===== config.mk =====
export PLATFORM = ihp-sg13g2
export DESIGN_NAME = uart_rx_ctrl
export DESIGN_NICKNAME = d
export VERILOG_FILES = /design/src/rtl/uart_rx_ctrl.sv
export SDC_FILE = /design/constraint.sdc
export NUM_CORES = 1
export LEC_CHECK = 0
export ABC_AREA = 1
export BUFFER_PORTS_ARGS = -buffer_cell sg13g2_buf_2
export CAP_MARGIN = 20
export CORE_MARGIN = 25
export CORE_UTILIZATION = 61
export CTS_BUF_LIST = sg13g2_buf_16
export DETAILED_ROUTE_END_ITERATION = 6
export PLACE_DENSITY = 0.86
export SETUP_SLACK_MARGIN = 0.05
export SYNTH_ARGS = -nofsm -noshare
export SYNTH_HDL_FRONTEND = slang
export SYNTH_SLANG_ARGS = --single-unit
export TNS_END_PERCENT = 30

===== constraint.sdc =====
create_clock -name clk -period 2.06 [get_ports clk]
set_input_delay 0.412 -clock clk [delete_from_list [all_inputs] [get_ports clk]]
set_output_delay 0.412 -clock clk [all_outputs]
set_load 0.01 [all_outputs]

===== src/rtl/uart_rx_ctrl.sv =====
// UART 8N1 receive controller: synchronises rx, paces the external baud counter,
// assembles LSB-first frames and hands bytes out through a one-entry valid/ready register.
module uart_rx_ctrl #(
   parameter int DATA_W = 8
) (
   input  logic              clk,
   input  logic              rst,
   input  logic              rx,
   output logic              count_sig,
   input  logic              bps_clk,
   output logic [DATA_W-1:0] rx_data,
   output logic              rx_valid,
   input  logic              rx_ready,
   output logic              frame_err,
   output logic              overrun,
   output logic              busy
);

   localparam int CNT_W = $clog2(DATA_W) + 1;
   localparam int IDX_W = (DATA_W > 1) ? $clog2(DATA_W) : 1;

   localparam logic [2:0] S_IDLE  = 3'd0;
   localparam logic [2:0] S_START = 3'd1;
   localparam logic [2:0] S_DATA  = 3'd2;
   localparam logic [2:0] S_STOP  = 3'd3;
   localparam logic [2:0] S_BREAK = 3'd4;

   logic [2:0]        state;
   logic              rx_meta;
   logic              rx_s;
   logic              rx_d;
   logic              fall;
   logic [CNT_W-1:0]  bit_cnt;
   logic [DATA_W-1:0] shreg;
   logic              stop_tick;
   logic              stop_ok;
   logic              can_load;

   assign fall      = rx_d & ~rx_s;
   assign stop_tick = (state == S_STOP) && bps_clk;
   assign stop_ok   = stop_tick && rx_s;
   // The register can take a new byte when empty or when the old one leaves this cycle.
   assign can_load  = ~rx_valid | rx_ready;

   assign count_sig = (state == S_START) || (state == S_DATA) || (state == S_STOP);
   assign busy      = (state != S_IDLE);

   always_ff @(posedge clk) begin
      if (rst) begin
         rx_meta   <= 1'b1;
         rx_s      <= 1'b1;
         rx_d      <= 1'b1;
         state     <= S_IDLE;
         bit_cnt   <= '0;
         rx_data   <= '0;
         rx_valid  <= 1'b0;
         frame_err <= 1'b0;
         overrun   <= 1'b0;
      end else begin
         rx_meta   <= rx;
         rx_s      <= rx_meta;
         rx_d      <= rx_s;
         frame_err <= 1'b0;
         overrun   <= 1'b0;

         if (rx_valid && rx_ready) begin
            rx_valid <= 1'b0;
         end

         case (state)
            S_IDLE: begin
               if (fall) begin
                  state <= S_START;
               end
            end
            S_START: begin
               if (bps_clk) begin
                  if (!rx_s) begin
                     state   <= S_DATA;
                     bit_cnt <= '0;
                  end else begin
                     state <= S_IDLE;
                  end
               end
            end
            S_DATA: begin
               if (bps_clk) begin
                  bit_cnt <= bit_cnt + CNT_W'(1);
                  if (bit_cnt == CNT_W'(DATA_W - 1)) begin
                     state <= S_STOP;
                  end
               end
            end
            S_STOP: begin
               if (bps_clk) begin
                  if (rx_s) begin
                     state <= S_IDLE;
                     if (can_load) begin
                        rx_data  <= shreg;
                        rx_valid <= 1'b1;
                     end else begin
                        overrun <= 1'b1;
                     end
                  end else begin
                     frame_err <= 1'b1;
                     state     <= S_BREAK;
                  end
               end
            end
            S_BREAK: begin
               // Held-low line: only a return to idle level re-arms start detection.
               if (rx_s) begin
                  state <= S_IDLE;
               end
            end
            default: begin
               state <= S_IDLE;
            end
         endcase
      end
   end

   // Shift register carries data only; a stale value is never delivered.
   always_ff @(posedge clk) begin
      if ((state == S_DATA) && bps_clk) begin
         shreg[bit_cnt[IDX_W-1:0]] <= rx_s;
      end
   end

endmodule


# == Word level (Yosys, flattened, before mapping) ==
# Cells that the tools add are included.
# totals
regBits,29
latchBits,0
mem_bits_rw,0
rom_bits,0
output_inout_bits,13
wordCells,67
mem_count,0
# op_classes
addsub,1
mul,0
div_mod_pow,0
order_cmp,2
n_eq_ne,12
shift,0
n_mux,23
bitwise,6
reduce_logical,13
# ops
op,count
$mux W3,7
$pmux W3 S5,1
$mux W4,3
$ne A2 B2 Y1 const B,6
$bwmux W8,1
$mux W1,8
$pmux W4 S2,1
$reduce_and A4 Y1,2
$eq A3 B2 Y1 const B,2
$reduce_and A6 Y1,1
$add A4 B1 Y4 const B,1
$eq A4 B3 Y1 const B,1
$lt A3 B4 Y1 const B,1
$not A1 Y1,4
$reduce_or A4 Y1,1
$demux W1 S3,1
$eq A3 B1 Y1 const B,1
$eq A3 B3 Y1 const B,1
$ge A3 B1 Y1 const B,1
$logic_and A1 B1 Y1,3
$logic_not A3 Y1,1
$reduce_bool A3 Y1,1
$reduce_or A3 Y1,1
$logic_or A1 B1 Y1,2
other kinds (5),5

# == Logic depth before layout (Yosys ltp) ==
# Gate-level depths: netlist of the first run.
# logic_depth
depth_word,6
ltp_mapped,7

# == Worst setup path after synthesis of the first run ==
# Ideal clock, no wire load.
# synth_timing
path_kind,input-to-reg
start,input bps_clk
end,register rx_data[0]
setup_time_ps,129
arrival_time_ps,878
slack_ps,1053
cell_stages,7
path_buffers,1
path_cell_list,inv_1 -> nor3_2 -> nand3_1 -> buf_4 -> inv_4 -> nor2_1 -> nor3_1
# synth_via
elab_chain_len,1
# synth_lines
element,line_no,text
"start, declared",10,"input logic bps_clk,"
$reduce_and A4 Y1 (no source line),n/a,
"end signal, assigned",99,rx_data <= shreg;
"end, declared",11,"output logic [DATA_W-1:0] rx_data,"
# Every way passes these cells.
# A chain may end at the register's enable or synchronous reset.

# == Worst setup path in the final report of the first run ==
# Ends and elaborated chain as after synthesis.

==> metrics.md, run 1 <==
| Metric | Value |
|---|---|
| RSZ-0062 raised after global routing | `no` |
| Power density over cell area | `approximately 600 mW/mm^2` |
| Crit end category | `register` |
| Slew margin rel. | `91.4%` |
| Synth area leader | `dfrbpq_1` |
| Min Tclk post-route | `1180 ps` |
| Setup violators final | `0` |
| Post-DP HPWL | `3160 um` |
| VDD IR-drop max | `4730 uV` |
| Most instantiated cells after synthesis | `35 x nor2_1, 29 x dfrbpq_1, 18 x nand2_1` |
| Cts repair resizes | `0` |
| Clock Latency Late Sink | `160 ps` |
| # Post-CTS Setup Buffers | `0` |
| Clock sinks | `29` |
| Starting Density | `65.7%` |
| Final ANT Viol Nets | `0` |
| Most used DFF post-synth | `dfrbpq_1` |
| Wirelength, routed | `4710 um` |
| DR pass1 iterations | `4` |
| Slew @ Worst Pin | `approximately 220 ps` |
| Worst hold path type | `register to register` |
| Slowest CP cell | `buf_1` |
| Die area | `around 0.013 sq mm` |
| Design Power | `about 0.002 W` |
| Seq/Total Area, Yosys | `56.5%` |
| Synth top area share | `56.5%` |
| Main area contributors after synthesis | `dfrbpq_1 56%, nor2_1 10%, nand2_1 5.2%` |
| Fin. Hold Viols | `0` |
| Crit path largest cell delay | `between 150 and 200 ps` |
| Avg Cell Area, Syn | `15.8 sq um` |
| Reg-to-reg setup timing slack | `approximately 950 ps` |
| Largest net degree at the start of global routing | `9` |
| Number of global-route vias before repair | `1232` |
| Worst EP required | `2070 ps` |
| Initial antenna violation count | `0` |
| CP arrival | `between 1000 and 1500 ps` |
| Final #Nets | `221` |
| Die W | `~110 um` |
| Cell Area, Synth | `0.00252 sq mm` |
| WL per Instance | `21.7 um` |
| Most common cell in the netlist | `nor2_1` |
| Status | `completed` |
| CTS H-tree lvls | `3` |
| Static Leak | `60.7 nW` |
| Comb power frac | `13.6%` |
| Gate count of the mapped netlist | `159` |
| Hold Buf Count CTS | `0` |
| Fmax | `0.848 GHz` |
| Total global-route track usage | `5.48%` |
| Max-fanout violation count | `0` |
| Total negative slack | `0 ps` |
| Remaining Overflow, GRT | `0` |
| Gp weighted congestion | `0.521` |
| DRC Markers | `0` |
| Worst clock skew | `3.97 ps` |
| Sw Share | `21.0%` |
| Critical Path Stages | `8` |
| Via count | `1196` |
| Max Slew Vio Count | `0` |
| Area growth, synth to finish | `31.1%` |
| Max cap viols | `0` |
| Max clock buf depth | `2` |
| Critical path type | `input port to register` |
| Tcrit/Tclk final | `a little under three fifths` |
| Cell Chain, Critical Path | `buf_2, inv_1, nor3_2, nand3_1, buf_1, inv_4, nor2_1, nor3_1` |
| Design internal power | `~0.0016 W` |
| Root Buffer | `buf_16` |
| Critical Path Fanout Max | `8` |
| Num CTS Buffers | `9` |
| Synthesis Warnings | `1` |
| CORE AREA | `0.00383 sq mm` |
| Reg power frac | `between 40 and 50%` |
| Port-buffer cells | `17` |
| FF-to-FF path depth | `7` |
| Vias per cell | `5.51` |
| First-pass GRT wire length | `between 7000 and 8000 um` |
| Site row count | `16` |
| DIE HEIGHT | `about 110 um` |
| Sw Pwr | `0.000419 W` |
| Clock transition at path regs | `roughly 20 ps` |
| Clk pwr share | `42.6%` |
| Ports | `18` |
| Layout cell share with drive strength beyond 1 | `19.8%` |
| CTS tree | `built` |
| Synth unique cells | `20` |
| Tapcells | `0` |
| Area occupied by multi-input gates | `~1000 sq um` |
| Worst Setup Start Kind | `input port` |
| Synth Register Bits | `29` |
| CP delay by family, top | `simple AND/OR/NAND/NOR gates` |
| Ant. Diodes | `0` |
| Storage cell area | `0.00142 sq mm` |
| DR iter-0 viols | `76` |
| Fillers | `126` |
| CP bufs+invs | `4` |
| Hold depth | `1` |
==> cell usage in the layout, fill, tap and decap left out, drive strengths merged <==
| cell | instances |
|---|---|
| nor2b | 5 |
| buf | 30 |
| nand3 | 7 |
| nand3b | 1 |
| nor2 | 42 |
| a21oi | 10 |
| o21ai | 5 |
| xor2 | 1 |
| nand2b | 6 |
| dfrbpq | 29 |
| tiehi | 29 |
| nand2 | 24 |
| nor3 | 14 |
| inv | 14 |
==> registers in the layout (all words and copies together) (netlist names) <==
register	flops
rx_data	8
shreg	8
bit_cnt	4
state	3
frame_err	1
overrun	1
rx_d	1
rx_meta	1
rx_s	1
rx_valid	1
==> final cells by class <==
type	count	share of cell area, %
Clock buffer	9	12.4
Clock inverter	3	0.495
Inverter	11	1.98
Multi-Input combinational cell	115	30.1
Sequential cell	29	43.1
Tie cell	29	6.38
Timing Repair Buffer	21	5.56
==> per-layer routing <==
metal | global-route usage, % | share of wire (%) | wire length [um]
Metal3 | 8.04 | 42 | 1980
Metal5 | 0 | 0.34 | 16
Metal4 | 0 | 3.0 | 141
Metal2 | 14.7 | 55 | 2570
==> worst paths after layout <==
path | start | end
hold / removal | rx_meta | rx_s
setup reg to reg | state[1] | rx_data[0]
setup / recovery | bps_clk | rx_data[0]
hold reg to reg | rx_meta | rx_s
==> cell families (layout without fill, tap and decap cells) <==
| family | Yosys count | after routing | share of synthesized area [%] |
|---|---|---|---|
| and+or+nand+nor | 99 | 99 | 33.5 |
| DFF | 29 | 29 | 56.5 |
| xor gates and xnor gates | 1 | 1 | 0.577 |
| buffers and inverters | 14 | 44 | 3.75 |
| AOI/OAI and AO/OA | 15 | 15 | 5.41 |
| other | 1 | 29 | 0.288 |
==> metrics by stage <==
stage	hold slack (ps)	setup WS (ps)	utilization [%]	std cells	cell area (sq um)
2_1_floorplan	253	1050	-	187	2720
3_3_place_gp	261	821	75.0	205	2870
3_5_place_dp	268	778	75.0	205	2870
4_1_cts	276	896	86.1	217	3300
5_1_grt	295	766	86.1	217	3300
6_report	276	880	86.1	217	3300
==> power by group through the flow <==
stage	registers, W	clock network [W]	logic, W
after floorplan	0.000867	0	0.000186
after global placement	0.000872	0	0.000244
after detailed placement	0.000875	0	0.000257
after CTS	0.000870	0.000854	0.000267
after global routing	0.000876	0.000880	0.000302
final	0.000871	0.000847	0.000272
Note: power is estimated with default switching activity, not from simulation.
==> run 2: changes to the inputs <==
--- a/config.mk
+++ b/config.mk
@@ -5,14 +5,15 @@
 export SDC_FILE = /design/constraint.sdc
 export NUM_CORES = 1
 export LEC_CHECK = 0
-export ABC_AREA = 1
+export ABC_AREA = 0
 export BUFFER_PORTS_ARGS = -buffer_cell sg13g2_buf_2
 export CAP_MARGIN = 20
+export CORE_ASPECT_RATIO = 0.9
 export CORE_MARGIN = 25
-export CORE_UTILIZATION = 61
+export CORE_UTILIZATION = 56
 export CTS_BUF_LIST = sg13g2_buf_16
 export DETAILED_ROUTE_END_ITERATION = 6
-export PLACE_DENSITY = 0.86
+export PLACE_DENSITY = 0.8
 export SETUP_SLACK_MARGIN = 0.05
 export SYNTH_ARGS = -nofsm -noshare
 export SYNTH_HDL_FRONTEND = slang
==> constraint.sdc (replaced) <==
create_clock -name clk -period 1.18 [get_ports clk]
set_input_delay 0.236 -clock clk [delete_from_list [all_inputs] [get_ports clk]]
set_output_delay 0.236 -clock clk [all_outputs]
set_load 0.01 [all_outputs]
==> run 2 against run 1 <==
  * Clock power increased by 74%
  * Non-clock buffer count up 7
  * Die area increased by 5.1%
  * Register-to-register slack worse by 830 ps
  * Area after synthesis about the same
  * Design area shrank 1.4%
  * Core utilization down 9.3 points
  * Flip-flop and latch count did not move
  * Worst hold slack got worse by 25 ps
  * Global-route usage is 0.56 points lower
  * Largest cell class unchanged
  * Largest power group is now clock
==> metrics.md, run 2 <==
| Metric | Value |
|---|---|
| Clock transition at path regs | `20 ps (about the same)` |
| Cell repeated most along the worst path | `buf_2` |
| Starting Density | `59.4% (-6.3 points)` |
| Ports | `18 (unchanged)` |
| Cell Area, Synth | `0.00252 sq mm (about the same)` |
| Seq/Total Area, Yosys | `56.4% (about the same)` |
| Layout cell share with drive strength beyond 1 | `16.6% (-3.2 points)` |
| Post-DP HPWL | `3280 um (+3.8%)` |
| XOR/XNOR Fraction of Synth Area | `0% (-0.58 points)` |
| Critical Path Fanout Max | `8 (unchanged)` |
| Largest family of logic cells by synthesized area | `simple AND/OR/NAND/NOR gates` |
| Ant. Diodes | `0 (unchanged)` |
| CP delay by family, top | `flip-flops` |
| Hold Buf Count CTS | `0 (unchanged)` |
| Die area | `0.0137 sq mm (+5.1%)` |
| Fillers | `169 (+34%)` |
| Crit path largest cell delay | `230 ps (+60 ps)` |
| Clock sinks | `29 (unchanged)` |
| FF-to-FF path depth | `4 (-3)` |
| CTS H-tree lvls | `3 (unchanged)` |
| DR iter-0 viols | `57 (-25%)` |
| Status | `completed` |
| DRC Markers | `0 (unchanged)` |
| Port-buffer cells | `17 (unchanged)` |
| Main area contributors after synthesis | `dfrbpq_1 56%, mux2_1 6.5%, nand2b_1 5.0%` |
| RSZ-0062 raised after global routing | `yes` |
| CP bufs+invs | `2 (-2)` |
| Most frequent cells in the layout | `29 x tiehi, 28 x dfrbpq_1, 19 x buf_2` |
| Crit end category | `output pin` |
| Synth top area share | `56.4% (about the same)` |
| Crit Reg-Reg Startpoint | `state[2]` |
| Worst setup margin | `119 ps (-762 ps)` |
| Tcrit/Tclk final | `89.9%` |
| Synth unique cells | `26 (+30%)` |
| Tapcells | `0 (unchanged)` |
| Most common cell after layout, fill and taps aside | `tiehi` |
| Remaining Overflow, GRT | `0 (unchanged)` |
| Gate count of the mapped netlist | `134 (-16%)` |
| R2R Path End | `shreg[1]` |
| Min Tclk post-route | `about 1100 ps` |
| Max Slew Vio Count | `0 (unchanged)` |
| Slew @ Worst Pin | `191 ps (-25.8 ps)` |
| Critical path type | `register to output pin` |
| Max clock buf depth | `2 (unchanged)` |
| Worst EP required | `940 ps (-1130 ps)` |
| Metal4 GRT Util | `0% (unchanged)` |
| Total negative slack | `0 ps (unchanged)` |
| Clock Latency Late Sink | `160 ps (about the same)` |
| CORE AREA | `0.00424 sq mm (+11%)` |
| DR pass1 iterations | `4 (unchanged)` |
| Simple-Gate Fraction of Synth Area | `23.3% (-10 points)` |
| CTS tree | `built` |
| Area growth, synth to finish | `29.2%` |
| WL per Instance | `22.9 um (+5.5%)` |
| Avg Cell Area, Syn | `18.8 sq um (+19%)` |
| Most instantiated cells after synthesis | `29 x dfrbpq_1, 14 x nand2b_1, 13 x nand2_1` |
| Most common cell in the netlist | `dfrbpq_1` |
| Worst hold path type | `input port to register` |
| Mux cell area share after synthesis | `6.48% (+6.5 points)` |
| Worst clock skew | `5.30 ps (+1.33 ps)` |
| Site row count | `16 (unchanged)` |
| Number of global-route vias before repair | `1139 (-7.5%)` |
| Root Buffer | `buf_16` |
| Most used DFF post-synth | `dfrbpq_1` |
| Num CTS Buffers | `9 (unchanged)` |
| Synthesis Warnings | `1 (unchanged)` |
| Setup violators final | `0 (unchanged)` |
| Initial antenna violation count | `0 (unchanged)` |
| Metal3 Use GR | `7.42% (-0.62 points)` |
| Via count | `1111 (-7.1%)` |
| CP arrival | `830 ps (-360 ps)` |
| Fin. Hold Viols | `0 (unchanged)` |
| VDD IR-drop max | `3780 uV (-20%)` |
| # Post-CTS Setup Buffers | `0 (unchanged)` |
| Max-fanout violation count | `0 (unchanged)` |
| Cell Chain, Critical Path | `buf_2, or2_1, nor2b_1, buf_2` |
| Gp weighted congestion | `0.506 (-2.8%)` |
| Wirelength, routed | `4420 um (-6.2%)` |
| Final #Nets | `197 (-11%)` |
| CP startpoint | `state[1]` |
| Final core occ | `76.8% (-9.3 points)` |
| Compound-gate portion of the synthesized area | `7.35% (+1.9 points)` |
| Synth Register Bits | `29 (unchanged)` |
| Fmax | `0.942 GHz` |
| Pre-CTS setup slack | `37.8 ps (-741 ps)` |
| Worst Setup Start Kind | `register` |
| Power density over cell area | `889 mW/mm^2 (+47%)` |
| DIE HEIGHT | `114 um (-0.53%)` |
| CP endpoint | `count_sig` |
| Max cap viols | `0 (unchanged)` |
| Largest net degree at the start of global routing | `9 (unchanged)` |
| Total global-route track usage | `4.92% (-0.56 points)` |
| Synth area leader | `dfrbpq_1` |
| First-pass GRT wire length | `7190 um (-5.9%)` |
| Static Leak | `87.7 nW (+45%)` |
| Vias per cell | `5.76 (+4.4%)` |
| Global routing's busiest layer | `Metal2` |
| Critical Path Stages | `4 (-4)` |
| Slew margin rel. | `92.4% (+1.0 points)` |
| Die W | `121 um (+5.7%)` |
| Grt Metal2 use | `12.9% (-1.7 points)` |
| Slowest CP cell | `dfrbpq_2` |
| Final ANT Viol Nets | `0 (unchanged)` |
| Reg-to-reg setup timing slack | `120 ps (-830 ps)` |
-- run 2: cell types whose count changed after synthesis, sizes merged, moves of 6 or more --
cell    change
mux2        +9
inv         -8
nand2b      +9
nor3        -8
nand2      -11
nor2       -36
buf         +6
-- run 2: layout make-up --
cell class / count / area [sq um] / area share (%)
clock buffer: 9 / 408 / 12.5
clock inverter: 3 / 16.3 / 0.502
inverter: 3 / 16.3 / 0.502
multi-input combinational: 92 / 942 / 28.9
sequential: 29 / 1420 / 43.7
tie: 29 / 210 / 6.47
timing repair buffer: 28 / 238 / 7.31
-- run 2: power breakdown --
group	total (W)	internal, W	switching [W]
registers	0.00135	0.00134	0.00000647
logic	0.0000731	0.0000265	0.0000466
clock network	0.00147	0.00111	0.000361
-- run 2: timing repair --
item / CTS / global route
setup endpoints to repair: 3 / 9
gates resized for setup: 1 / 3
pin swaps: 0 / 1
-- run 2: worst min path at each step --
| stage | startpoint | end | cells past startpoint |
|---|---|---|---|
| 2_1_floorplan | rx_meta | rx_s | 1 |
| 3_3_place_gp | rx_meta | rx_s | 1 |
| 3_5_place_dp | rx_meta | rx_s | 1 |
| 4_1_cts | rx | rx_meta | 2 |
| 5_1_grt | rx | rx_meta | 2 |
| 6_report | rx | rx_meta | 2 |
-- run 2: cells by family (layout without fill, tap and decap cells) --
group                  after synthesis  after routing
and+or+nand+nor                     64             64
DFF                                 29             29
AOI/OAI and AO/OA                   19             19
buffers and inverters               12             43
muxes                                9              9
other                                1             29
-- run 2: worst register-to-register path: cells and delay by family, from the launching register on --
kind / cells / stage delay [ps]
simple gates: 3 / 530
mux: 1 / 200
flops: 1 / 220
-- run 2: metrics by stage --
stage / power [W] / std cells / hold WS (ps) / area, sq um
floorplan: 0.00140 / 162 / 266 / 2720
global placement: 0.00142 / 181 / 274 / 2820
detailed placement: 0.00142 / 181 / 276 / 2820
CTS: 0.00291 / 193 / 247 / 3240
global route: 0.00297 / 193 / 265 / 3250
finish: 0.00289 / 193 / 251 / 3250
-- run 2: routing by layer --
metal   wire length, um  part of all wire, %
Metal3             1810                   41
Metal2             2530                   57
Metal5                0                    0
Metal4               86                  1.9
